--- src/rtl/ram_port_arbiter.sv ---
// ram_port_arbiter: shares one single-port RAM between the core data port and video scan-out.
// Video wins by default; a starvation counter forces a core slot after MAX_WAIT refusals.
module ram_port_arbiter #(
    parameter int ADDR_W   = 15,
    parameter int DATA_W   = 16,
    parameter int MAX_WAIT = 4
) (
    input  logic              clk,
    input  logic              rst_n,
    input  logic              core_req,
    input  logic              core_we,
    input  logic [ADDR_W-1:0] core_addr,
    input  logic [DATA_W-1:0] core_wdata,
    output logic              core_gnt,
    output logic              core_rvalid,
    output logic [DATA_W-1:0] core_rdata,
    input  logic              vid_req,
    input  logic [ADDR_W-1:0] vid_addr,
    output logic              vid_gnt,
    output logic              vid_rvalid,
    output logic [DATA_W-1:0] vid_rdata,
    output logic [ADDR_W-1:0] ram_addr,
    output logic              ram_we,
    output logic [DATA_W-1:0] ram_wdata,
    input  logic [DATA_W-1:0] ram_rdata
);
    logic [3:0] r_wait_cnt;
    logic       r_rd_pend;
    logic       r_rd_owner;
    logic       r_ret_pend;
    logic       r_ret_owner;
    logic       w_core_pri;
    logic       w_rd_acc;

    assign w_core_pri = core_req && (r_wait_cnt >= 4'(MAX_WAIT));
    assign core_gnt   = core_req && (w_core_pri || !vid_req);
    assign vid_gnt    = vid_req && !w_core_pri;
    assign w_rd_acc   = vid_gnt || (core_gnt && !core_we);

    // rd_pend/rd_owner track the address edge; ret_* track the edge the RAM output becomes valid
    always_ff @(posedge clk or negedge rst_n) begin
        if (!rst_n) begin
            r_wait_cnt  <= '0;
            r_rd_pend   <= 1'b0;
            r_rd_owner  <= 1'b0;
            r_ret_pend  <= 1'b0;
            r_ret_owner <= 1'b0;
            ram_addr    <= '0;
            ram_we      <= 1'b0;
            ram_wdata   <= '0;
            core_rvalid <= 1'b0;
            vid_rvalid  <= 1'b0;
            core_rdata  <= '0;
            vid_rdata   <= '0;
        end else begin
            r_wait_cnt  <= (core_req && !core_gnt) ? ((r_wait_cnt == 4'd15) ? 4'd15 : r_wait_cnt + 4'd1) : 4'd0;
            ram_we      <= core_gnt && core_we;
            if (core_gnt || vid_gnt)
                ram_addr <= vid_gnt ? vid_addr : core_addr;
            if (core_gnt)
                ram_wdata <= core_wdata;
            r_rd_pend   <= w_rd_acc;
            r_rd_owner  <= vid_gnt;
            r_ret_pend  <= r_rd_pend;
            r_ret_owner <= r_rd_owner;
            core_rvalid <= r_ret_pend && !r_ret_owner;
            vid_rvalid  <= r_ret_pend && r_ret_owner;
            if (r_ret_pend && !r_ret_owner)
                core_rdata <= ram_rdata;
            if (r_ret_pend && r_ret_owner)
                vid_rdata <= ram_rdata;
        end
    end
endmodule

--- config.mk ---
export PLATFORM = ihp-sg13g2
export DESIGN_NAME = ram_port_arbiter
export DESIGN_NICKNAME = d
export VERILOG_FILES = /design/src/rtl/ram_port_arbiter.sv
export SDC_FILE = /design/constraint.sdc
export NUM_CORES = 1
export LEC_CHECK = 0
export BUFFER_PORTS_ARGS = -buffer_cell sg13g2_buf_4
export CAP_MARGIN = 40
export CORE_ASPECT_RATIO = 0.8
export CORE_MARGIN = 24
export CORE_UTILIZATION = 53
export CTS_CLUSTER_DIAMETER = 60
export DETAILED_ROUTE_END_ITERATION = 8
export PLACE_DENSITY = 0.88
export SETUP_SLACK_MARGIN = 0.15
export SLEW_MARGIN = 20
export SYNTH_ARGS = -nofsm -noshare
export SYNTH_HDL_FRONTEND = slang
export SYNTH_SLANG_ARGS = --single-unit
--- constraint.sdc ---
create_clock -name clk -period 3 [get_ports clk]
set_input_delay 0.9 -clock clk [delete_from_list [all_inputs] [get_ports clk]]
set_output_delay 0.9 -clock clk [all_outputs]
set_load 0.005 [all_outputs]
; After elaboration in Yosys (flattened, before gate mapping)
; Cells that the tools add are included.
[totals]
ff_bits = 74
out_inout_bits = 68
in_bits = 67
wordCells = 34
[classes]
n_lt_le_gt_ge = 1
n_mux = 3
add_sub_neg = 1
reduce_logical = 16
n_eq_ne = 1
[ops]
columns = op, count
row1 = 2-to-1 mux 15 bit, 1
row2 = logical AND 1 bit, 8
row3 = 2-to-1 mux 4 bit, 2
row4 = zero test 1 bit, 5
row5 = adder 4 x 1 -> 4 bit (second input constant), 1
row6 = == test 4 bit (second input constant), 1
row7 = greater-or-equal comparator 4 x 3 -> 1 bit (second input constant), 1
row8 = logical OR 1 bit, 3

; Longest topological paths before layout
; Gate-level depths: netlist of the first run.
[logic_depth]
depth_word = 7
mapped_depth = 7
mapped_depth_nobuf = 3

; Worst setup path before layout of the first run
; No wires, ideal clock.
[synth_path]
kind = input to output
start = input vid_req
end = output core_gnt
slack_ns = 0.751
n_path_buf = 4
required_time_ns = 2.100
t_arrival_ns = 1.349
path_stages = 6
cell_sequence = buf_8 nor2b_2 buf_8 nor2_2 buf_8 buf_16
[synth_between]
elab_chain_len = 3
[synth_rtl]
columns = element, line
row1 = from (decl), 17  ; input logic vid_req,
row2 = zero test 1 bit, 36  ; assign core_gnt = core_req && (w_core_pri || !vid_req);
row3 = logical OR 1 bit, 36
row4 = logical AND 1 bit, 36
row5 = to (decl), 14  ; output logic core_gnt,
; No other way between the ends.

; Worst setup path after layout of the first run
; Ends and elaborated chain as after synthesis.

==> results of run 1 <==
==> registers in the layout, summed over array words and instances (netlist names) <==
name         count
ram_addr        15
ram_we           1
vid_rdata       16
r_wait_cnt       3
r_rd_pend        1
vid_rvalid       1
r_rd_owner       1
core_rdata      16
ram_wdata       16
r_ret_pend       1
core_rvalid      1
r_ret_owner      1
==> through the flow <==
stage	utilization	power (mW)	area [µm²]	setup slack (ns)	hold WS, ns
floorplan	-	1.60	5490	0.751	0.184
finish	0.796	2.49	7870	0.586	0.199
global placement	0.753	1.83	7440	0.608	0.184
detailed placement	0.753	1.84	7440	0.578	0.187
global route	0.796	2.58	7870	0.524	0.213
CTS	0.796	2.51	7870	0.577	0.201
==> how the worst min path moves through the flow <==
stage	startpoint	endpoint	slack [ns]	cells past startpoint
after detailed placement	r_rd_owner$_DFF_PN0_	r_ret_owner$_DFF_PN0_	0.19	0
final	r_rd_pend$_DFF_PN0_	r_ret_pend$_DFF_PN0_	0.20	0
after global placement	r_rd_pend$_DFF_PN0_	r_ret_pend$_DFF_PN0_	0.18	0
after floorplan	r_rd_owner$_DFF_PN0_	r_ret_owner$_DFF_PN0_	0.18	0
after CTS	r_rd_pend$_DFF_PN0_	r_ret_pend$_DFF_PN0_	0.20	0
after global routing	r_rd_owner$_DFF_PN0_	r_ret_owner$_DFF_PN0_	0.21	0
==> cell families after synthesis <==
group | share of synthesized area
muxes | 0.159
xor gates and xnor gates | 0.00264
DFF | 0.651
buffers and inverters | 0.0416
AOI/OAI and AO/OA | 0.0808
and+or+nand+nor | 0.0651
==> per-layer routing <==
metal	vias to the layer above	share of wire	global-route usage
Metal2	1069	0.55	0.207
Metal3	28	0.44	0.124
Metal5	-	0	0
Metal4	0	0.012	0
Metal1	1202	-	-
==> where the power goes <==
part / switching (mW) / total [mW] / internal [mW]
logic: 0.116 / 0.338 / 0.222
registers: 0.0444 / 1.49 / 1.44
clock network: 0.255 / 0.663 / 0.408
total: 0.416 / 2.49 / 2.07
==> cell type report <==
type,count,area [µm²],share of cell area
Sequential cell,73,3580,0.454
Clock buffer,17,392,0.0498
Timing Repair Buffer,164,2160,0.275
Multi-Input combinational cell,137,1690,0.214
Inverter,3,16.3,0.00207
Clock inverter,7,38.1,0.00484
==> Yosys cell counts <==
master / number
nand2b_1: 18
dfrbpq_1: 73
inv_1: 3
and4_1: 1
nor2b_1: 1
buf_2: 5
buf_8: 3
nor2_1: 2
buf_1: 7
nor2_2: 1
nor2b_2: 1
nand2_1: 17
o21ai_1: 30
mux2_1: 48
buf_16: 1
and2_1: 1
xnor2_1: 1
a21oi_1: 1
a22oi_1: 15
==> results.tsv, run 1 <==
stage	metric	value	unit
cts	H-Tree Depth	4	
worst_setup_path	Critical path buffers and inverters	3	
timing	fin crit period	2.41	ns
worst_setup_path	crit path DAT	1.51	ns
timing	endpoints failing hold	0	
drt	Routed WL	13100	µm
global_routing	Total GRT Usage	0.0807	
drt	Vias per Instance	5.73	
global_routing	initial antenna violation count	0	
min_path	worst hold path class	flip-flop to flip-flop	
worst_setup_path	flop-to-flop setup slack	1.93	ns
worst_setup_path	reg2reg end	core_rdata[2]$_DFFE_PN0P_	
die	# rows	23	
synthesis	Mean Syn Cell Area	24.0	µm²
cts	Clock Path Buffers	2	
power_and_ir_drop	PD cells	316	mW/mm²
placement	dpl cells	377	
placement	Post-DP HPWL	10900	µm
global_routing	first-pass GRT wire length	19400	µm
drt	DRC Markers	0	
run	max cap viols	0	
global_routing	total gr overflow	0	
final_layout	Diodes inserted	0	
timing	Slew @ Worst Pin	0.316	ns
synthesis	Distinct cells, synth	19	
status	status	finished, violations left	
worst_setup_path	instance count on the critical path	5	
final_layout	net count reported at finish	463	
cts	Post-CTS Hold Fix Bufs	0	
timing	max-fanout violation count	1	
synthesis	synthesized cell area	0.00549	mm²
worst_setup_path	Critical path origin	vid_req	
drt	via total after detailed routing	2299	
timing	skew final	0.00521	ns
worst_setup_path	R2R depth	3	
drt	DR iter-0 viols	175	
worst_setup_path	CP Capture Point	core_gnt	
drt	Metal2 wire length	7210	µm
final_layout	fin cells	401	
timing	setup TNS	0	ns
synthesis	top cell type's share of synthesized area	0.651	
die	Die Ht	139	µm
timing	Max Fclk	414	MHz
synthesis	post-synthesis register bit count	73	
worst_setup_path	Worst EP required	2.10	ns
final_layout	most frequent cells in the layout	135 x buf_4, 73 x dfrbpq_1, 48 x mux2_1	
synthesis	register area share after synthesis	0.651	
cts	clk slew on worst S/H paths	0.03	ns
die	I/O pin count	135	
worst_setup_path	worst r2r src	r_ret_pend$_DFF_PN0_	
worst_setup_path	Worst Setup Start Kind	input port	
synthesis	Mapped Cells	229	
worst_setup_path	Critical Path Sink Type	output pin	
drt	DR WL/cell	32.7	µm
power_and_ir_drop	Lkg Pwr	200	nW
worst_setup_path	CP Cell Sequence	buf_4 > buf_1 > nor2b_2 > nor2_2 > buf_4	
cts	Worst-Skew Late Latency	0.33	ns
final_layout	commonest non-fill, non-tap cell in the layout	buf_4	
synthesis	Synth area leaders	dfrbpq_1 65%, mux2_1 16%, o21ai_1 5.0%	
placement	Port Buf Inserts	134	
die	Die Width	162	µm
timing	crit share post-route	0.805	
cts	CTS buffer count	17	
drt	Pre-antenna DRT Iters	4	
timing	RSZ-0062 raised after global routing	false	
final_layout	share of layout cells above drive strength 1	0.382	
worst_setup_path	CP Class	input port to output pin	
die	die area	0.0225	mm²
timing	relative slew slack	0.874	
final_layout	# fillers	382	
global_routing	vias in the first global route	2453	
cts	CTS tree	done	
cts	CTS resizes	0	
drt	antenna viol nets, final	0	
final_layout	Area Overhead vs Synth	43.3	%
worst_setup_path	Crit-path slowest cell	nor2b_2	
cts	Root Buffer	buf_4	
timing	Final Max Tran Viols	0	
drt	WL Metal4	153	µm
die	initial core utilization	0.555	
drt	Metal3 WL post-DR	5760	µm
cts	post-CTS setup buffers	0	
placement	gpl congestion	0.569	
synthesis	Yosys warning total	1	
timing	final setup fails	0	
worst_setup_path	Crit path largest cell delay	0.21	ns
power_and_ir_drop	worst vdd ir	3.99	mV
die	# Taps	0	
worst_setup_path	delay-heaviest family, CP	simple AND/OR/NAND/NOR gates	
cts	Clock Sinks	73	
synthesis	Syn Nets	296	
status	violated checks	max-fanout violations	
die	Core Area	0.00989	mm²
synthesis	cell type with the largest total area after synthesis	dfrbpq_1	
global_routing	largest net degree at the start of global routing	17	
worst_setup_path	Crit path top cell by count	buf_4	
worst_setup_path	Crit Path Max Fanout	8	
No activity file was read; power rests on OpenSTA's default activity.
==> inputs of run 2 (changes only) <==
--- a/config.mk
+++ b/config.mk
@@ -9,10 +9,10 @@
 export CAP_MARGIN = 40
 export CORE_ASPECT_RATIO = 0.8
 export CORE_MARGIN = 24
-export CORE_UTILIZATION = 53
+export CORE_UTILIZATION = 44
 export CTS_CLUSTER_DIAMETER = 60
 export DETAILED_ROUTE_END_ITERATION = 8
-export PLACE_DENSITY = 0.88
+export PLACE_DENSITY = 0.77
 export SETUP_SLACK_MARGIN = 0.15
 export SLEW_MARGIN = 20
 export SYNTH_ARGS = -nofsm -noshare
==> constraint.sdc (replaced) <==
create_clock -name clk -period 2.05 [get_ports clk]
set_input_delay 0.615 -clock clk [delete_from_list [all_inputs] [get_ports clk]]
set_output_delay 0.615 -clock clk [all_outputs]
set_load 0.005 [all_outputs]
==> results.tsv, run 2 (synthesized netlist as in run 1, its figures left out) <==
stage	metric	value	unit	change
status	status	finished, violations left		
status	violated checks	max-fanout violations		
drt	Metal2 wire length	7100	µm	-1.6%
cts	Clock Sinks	73		unchanged
final_layout	Diodes inserted	0		unchanged
timing	Final Max Tran Viols	0		unchanged
final_layout	share of layout cells above drive strength 1	0.380		-0.00189
placement	Placed Area	0.00746	mm²	+0.19%
worst_setup_path	crit path DAT	1.12	ns	-0.39 ns
power_and_ir_drop	worst vdd ir	10.1	mV	+150%
run	max cap viols	0		unchanged
drt	DR iter-0 viols	171		-2.3%
worst_setup_path	R2R depth	3		unchanged
die	Core Area	0.0118	mm²	+19%
global_routing	vias in the first global route	2447		-0.24%
timing	relative slew slack	0.824		-0.0501
cts	H-Tree Depth	4		unchanged
worst_setup_path	Critical Path Sink Type	output pin		
timing	final setup fails	0		unchanged
final_layout	commonest non-fill, non-tap cell in the layout	buf_4		
timing	final worst slack	0.314	ns	-0.273 ns
die	die area	0.0256	mm²	+14%
cts	CTS buffer count	17		unchanged
global_routing	total gr overflow	0		unchanged
final_layout	most frequent cells in the layout	135 x buf_4, 73 x dfrbpq_1, 48 x mux2_1		
cts	CTS resizes	0		unchanged
power_and_ir_drop	Lkg Pwr	319	nW	+59%
drt	antenna viol nets, final	0		unchanged
worst_setup_path	Worst EP required	1.43	ns	-0.67 ns
final_layout	biggest regs	core_rdata (16), ram_wdata (16), vid_rdata (16)		
min_path	worst hold path class	flip-flop to flip-flop		
cts	Clock Path Buffers	2		unchanged
cts	post-CTS setup buffers	0		unchanged
final_layout	post-layout instance area	0.00789	mm²	+0.18%
worst_setup_path	CP Class	input port to output pin		
die	# Taps	0		unchanged
timing	setup TNS	0	ns	unchanged
worst_setup_path	CP Cell Sequence	buf_4 > buf_1 > inv_1 > a21oi_1 > buf_4		
die	# rows	25		+8.7%
worst_setup_path	Crit Path Max Fanout	7		-1
worst_setup_path	Worst Setup Start Kind	input port		
global_routing	largest net degree at the start of global routing	17		unchanged
drt	Routed WL	12400	µm	-5.3%
drt	DR WL/cell	30.9	µm	-5.7%
worst_setup_path	Crit path largest cell delay	0.14	ns	-0.07 ns
worst_setup_path	Crit-path slowest cell	buf_1		
timing	skew final	0.00550	ns	+0.000283 ns
cts	CTS tree	done		
drt	DRC Markers	0		unchanged
min_path	hold path cells	0		unchanged
timing	max-fanout violation count	1		unchanged
drt	Metal3 WL post-DR	5170	µm	-10%
timing	Max Fclk	576	MHz	
worst_setup_path	flop-to-flop setup slack	0.91	ns	-1.02 ns
placement	Post-DP HPWL	10400	µm	-5.0%
final_layout	fin cells	403		+0.50%
timing	endpoints failing hold	0		unchanged
timing	fin crit period	1.74	ns	
global_routing	first-pass GRT wire length	18700	µm	-3.7%
die	initial core utilization	0.466		-0.0896
final_layout	net count reported at finish	465		+0.43%
timing	Slew @ Worst Pin	0.442	ns	+0.125 ns
global_routing	initial antenna violation count	0		unchanged
die	Die Ht	148	µm	+6.4%
placement	gpl congestion	0.538		-5.4%
cts	Root Buffer	buf_4		
die	I/O pin count	135		unchanged
drt	Pre-antenna DRT Iters	4		unchanged
final_layout	share of the core filled with cells	0.669		-0.127
die	Die Width	173	µm	+6.9%
timing	crit share post-route	0.847		
timing	RSZ-0062 raised after global routing	false		
cts	Worst-Skew Late Latency	0.33	ns	about the same
cts	Post-CTS Hold Fix Bufs	0		unchanged
drt	via total after detailed routing	2279		-0.87%
global_routing	Total GRT Usage	0.0669		-0.0138
final_layout	Area Overhead vs Synth	43.6	%	
power_and_ir_drop	PD cells	461	mW/mm²	+46%
drt	Vias per Instance	5.66		-1.4%
drt	WL Metal4	165	µm	+7.8%
cts	clk slew on worst S/H paths	0.03	ns	about the same
placement	dpl cells	379		+0.53%
worst_setup_path	Crit path top cell by count	buf_4		
placement	Port Buf Inserts	134		unchanged
placement	dpl ws	0.306	ns	-0.273 ns
run 2: worst max-delay path: cells and delay by family:
family / cells / cell delay [ns]
buffers and inverters: 4 / 0.40
AOI/OAI and AO/OA: 1 / 0.11
run 2: cell type report:
class | count | area [µm²]
Fill cell | 536 | 3910
Sequential cell | 73 | 3580
Timing Repair Buffer | 166 | 2180
Multi-Input combinational cell | 137 | 1690
Clock buffer | 17 | 392
Clock inverter | 7 | 38.1
Inverter | 3 | 16.3
run 2: through the flow:
step / hold WS [ns] / total power [mW]
6_report: 0.193 / 3.63
5_1_grt: 0.198 / 3.77
4_1_cts: 0.194 / 3.66
3_5_place_dp: 0.184 / 2.69
3_3_place_gp: 0.184 / 2.68
2_1_floorplan: 0.184 / 2.34
run 2: where the power goes:
part	internal, mW	switching (mW)
sequential	2.11	0.0649
clock	0.597	0.377
combinational	0.325	0.159
total	3.03	0.600
run 2: path summary, 6_finish.rpt:
check                                startpoint                        end
max                                     vid_req                    vid_gnt
min in group asynchronous                 rst_n   ram_wdata[2]$_DFFE_PN0P_
max reg2reg                r_ret_pend$_DFF_PN0_  core_rdata[5]$_DFFE_PN0P_
min reg2reg                r_rd_owner$_DFF_PN0_      r_ret_owner$_DFF_PN0_
min                        r_rd_owner$_DFF_PN0_      r_ret_owner$_DFF_PN0_
max in group asynchronous                 rst_n   vid_rdata[6]$_DFFE_PN0P_
run 2: per-layer routing:
layer	global-route usage	vias up	part of all wire
Metal1	-	1210	-
Metal2	0.178	1051	0.57
Metal3	0.0992	18	0.42
Metal4	0	0	0.013
Metal5	0	-	0
==> inputs of run 3 (changes only) <==
--- a/config.mk
+++ b/config.mk
@@ -9,10 +9,10 @@
 export CAP_MARGIN = 40
 export CORE_ASPECT_RATIO = 0.8
 export CORE_MARGIN = 24
-export CORE_UTILIZATION = 44
+export CORE_UTILIZATION = 49
 export CTS_CLUSTER_DIAMETER = 60
 export DETAILED_ROUTE_END_ITERATION = 8
-export PLACE_DENSITY = 0.77
+export PLACE_DENSITY = 0.82
 export SETUP_SLACK_MARGIN = 0.15
 export SLEW_MARGIN = 20
 export SYNTH_ARGS = -nofsm -noshare
==> constraint.sdc (replaced) <==
create_clock -name clk -period 1.7 [get_ports clk]
set_input_delay 0.51 -clock clk [delete_from_list [all_inputs] [get_ports clk]]
set_output_delay 0.51 -clock clk [all_outputs]
set_load 0.005 [all_outputs]
==> results.tsv, run 3 (synthesized netlist as in run 1, its figures left out) <==
stage	metric	value	unit	change
worst_setup_path	crit path DAT	0.91	ns	-0.21 ns
placement	gpl congestion	0.571		+6.0%
die	I/O pin count	135		unchanged
min_path	hold path cells	0		unchanged
cts	Root Buffer	buf_4		
timing	Max Fclk	703	MHz	
min_path	worst hold path class	flip-flop to flip-flop		
timing	final setup fails	0		unchanged
drt	highest metal used	Metal4		
status	status	finished, violations left		
cts	clk slew on worst S/H paths	0.03	ns	about the same
global_routing	Total GRT Usage	0.0750		+0.00809
die	Core Area	0.0107	mm²	-9.2%
timing	endpoints failing hold	0		unchanged
timing	relative slew slack	0.860		+0.0359
global_routing	first-pass GRT wire length	19000	µm	+1.4%
cts	post-CTS setup buffers	0		unchanged
worst_setup_path	CP Class	input port to output pin		
drt	DR iter-0 viols	163		-4.7%
final_layout	share of layout cells above drive strength 1	0.388		+0.00800
placement	Port Buf Inserts	134		unchanged
global_routing	largest net degree at the start of global routing	17		unchanged
drt	DR WL/cell	31.3	µm	+1.5%
timing	max-fanout violation count	1		unchanged
worst_setup_path	Worst EP required	1.19	ns	-0.24 ns
cts	CTS resizes	0		unchanged
timing	RSZ-0062 raised after global routing	false		
power_and_ir_drop	Lkg Pwr	249	nW	-22%
placement	Post-DP HPWL	10700	µm	+2.9%
timing	setup TNS	0	ns	unchanged
die	initial core utilization	0.513		+0.0470
cts	Post-CTS Hold Fix Bufs	0		unchanged
power_and_ir_drop	PD cells	553	mW/mm²	+20%
final_layout	biggest regs	core_rdata (16), ram_wdata (16), vid_rdata (16)		
drt	antenna viol nets, final	0		unchanged
timing	Slew @ Worst Pin	0.352	ns	-0.0901 ns
drt	Pre-antenna DRT Iters	4		unchanged
drt	via total after detailed routing	2266		-0.57%
timing	Final Max Tran Viols	0		unchanged
die	# rows	24		-4.0%
die	Die Width	166	µm	-3.8%
final_layout	Area Overhead vs Synth	44.0	%	
cts	Clock Path Buffers	2		unchanged
drt	Routed WL	12700	µm	+2.0%
drt	Metal2 wire length	6880	µm	-3.0%
power_and_ir_drop	worst vdd ir	6.94	mV	-31%
drt	WL Metal4	283	µm	+72%
status	violated checks	max-fanout violations		
worst_setup_path	Worst Setup Start Kind	input port		
timing	fin crit period	1.42	ns	
drt	DRC Markers	0		unchanged
worst_setup_path	Crit Path Max Fanout	7		unchanged
drt	Vias per Instance	5.60		-1.1%
final_layout	Diodes inserted	0		unchanged
global_routing	total gr overflow	0		unchanged
cts	CTS buffer count	17		unchanged
cts	Clock Sinks	73		unchanged
timing	crit share post-route	0.837		
global_routing	vias in the first global route	2512		+2.7%
run	max cap viols	0		unchanged
cts	Worst-Skew Late Latency	0.34	ns	about the same
final_layout	net count reported at finish	467		+0.43%
die	# Taps	0		unchanged
global_routing	initial antenna violation count	0		unchanged
worst_setup_path	R2R depth	3		unchanged
die	Die Ht	143	µm	-3.5%
power_and_ir_drop	total power	4.38	mW	+20%
timing	skew final	0.00387	ns	-0.00162 ns
cts	CTS tree	done		
placement	dpl ws	0.245	ns	-0.0601 ns
die	die area	0.0237	mm²	-7.2%
drt	Metal3 WL post-DR	5520	µm	+6.6%
timing	final worst slack	0.278	ns	-0.0359 ns
final_layout	commonest non-fill, non-tap cell in the layout	buf_4		
worst_setup_path	Critical Path Sink Type	output pin		
cts	H-Tree Depth	4		unchanged
final_layout	most frequent cells in the layout	135 x buf_4, 73 x dfrbpq_1, 48 x mux2_1		
-- run 3: worst paths after layout --
kind	from	endpoint	slack [ns]
setup / recovery	core_req	core_gnt	0.28
hold / removal	r_rd_pend$_DFF_PN0_	r_ret_pend$_DFF_PN0_	0.19
setup reg to reg	r_ret_pend$_DFF_PN0_	core_rdata[4]$_DFFE_PN0P_	0.66
hold reg to reg	r_rd_pend$_DFF_PN0_	r_ret_pend$_DFF_PN0_	0.19
max in group asynchronous	rst_n	core_rdata[4]$_DFFE_PN0P_	0.87
min in group asynchronous	rst_n	ram_addr[11]$_DFFE_PN0P_	0.38
-- run 3: per-stage QoR --
step           cells  utilization  area, µm²  hold slack, ns
6_report         405        0.738       7910           0.193
5_1_grt          405        0.738       7910           0.192
4_1_cts          405        0.738       7910           0.192
3_5_place_dp     381        0.698       7480           0.186
3_3_place_gp     381        0.698       7480           0.184
2_1_floorplan    229            -       5490           0.184
-- run 3: critical path, cell delays in order --
cell	delay [ns]
buf_4	0.08
inv_1	0.10
nor2_2	0.11
buf_4	0.12
-- run 3: layer usage --
layer,up-vias,global-route usage
Metal1,1211,-
Metal2,1023,0.195
Metal4,0,0.00156
Metal5,-,0
Metal3,32,0.114
-- run 3: area by class of cell --
| class | count | area, µm² |
|---|---|---|
| Clock inverter | 7 | 38.1 |
| Sequential cell | 73 | 3580 |
| Multi-Input combinational cell | 137 | 1690 |
| Timing Repair Buffer | 168 | 2200 |
| Fill cell | 450 | 2800 |
| Clock buffer | 17 | 392 |
| Inverter | 3 | 16.3 |
-- run 3: where the power goes --
part	internal [mW]	switching, mW
combinational	0.393	0.196
sequential	2.55	0.0773
clock	0.721	0.443
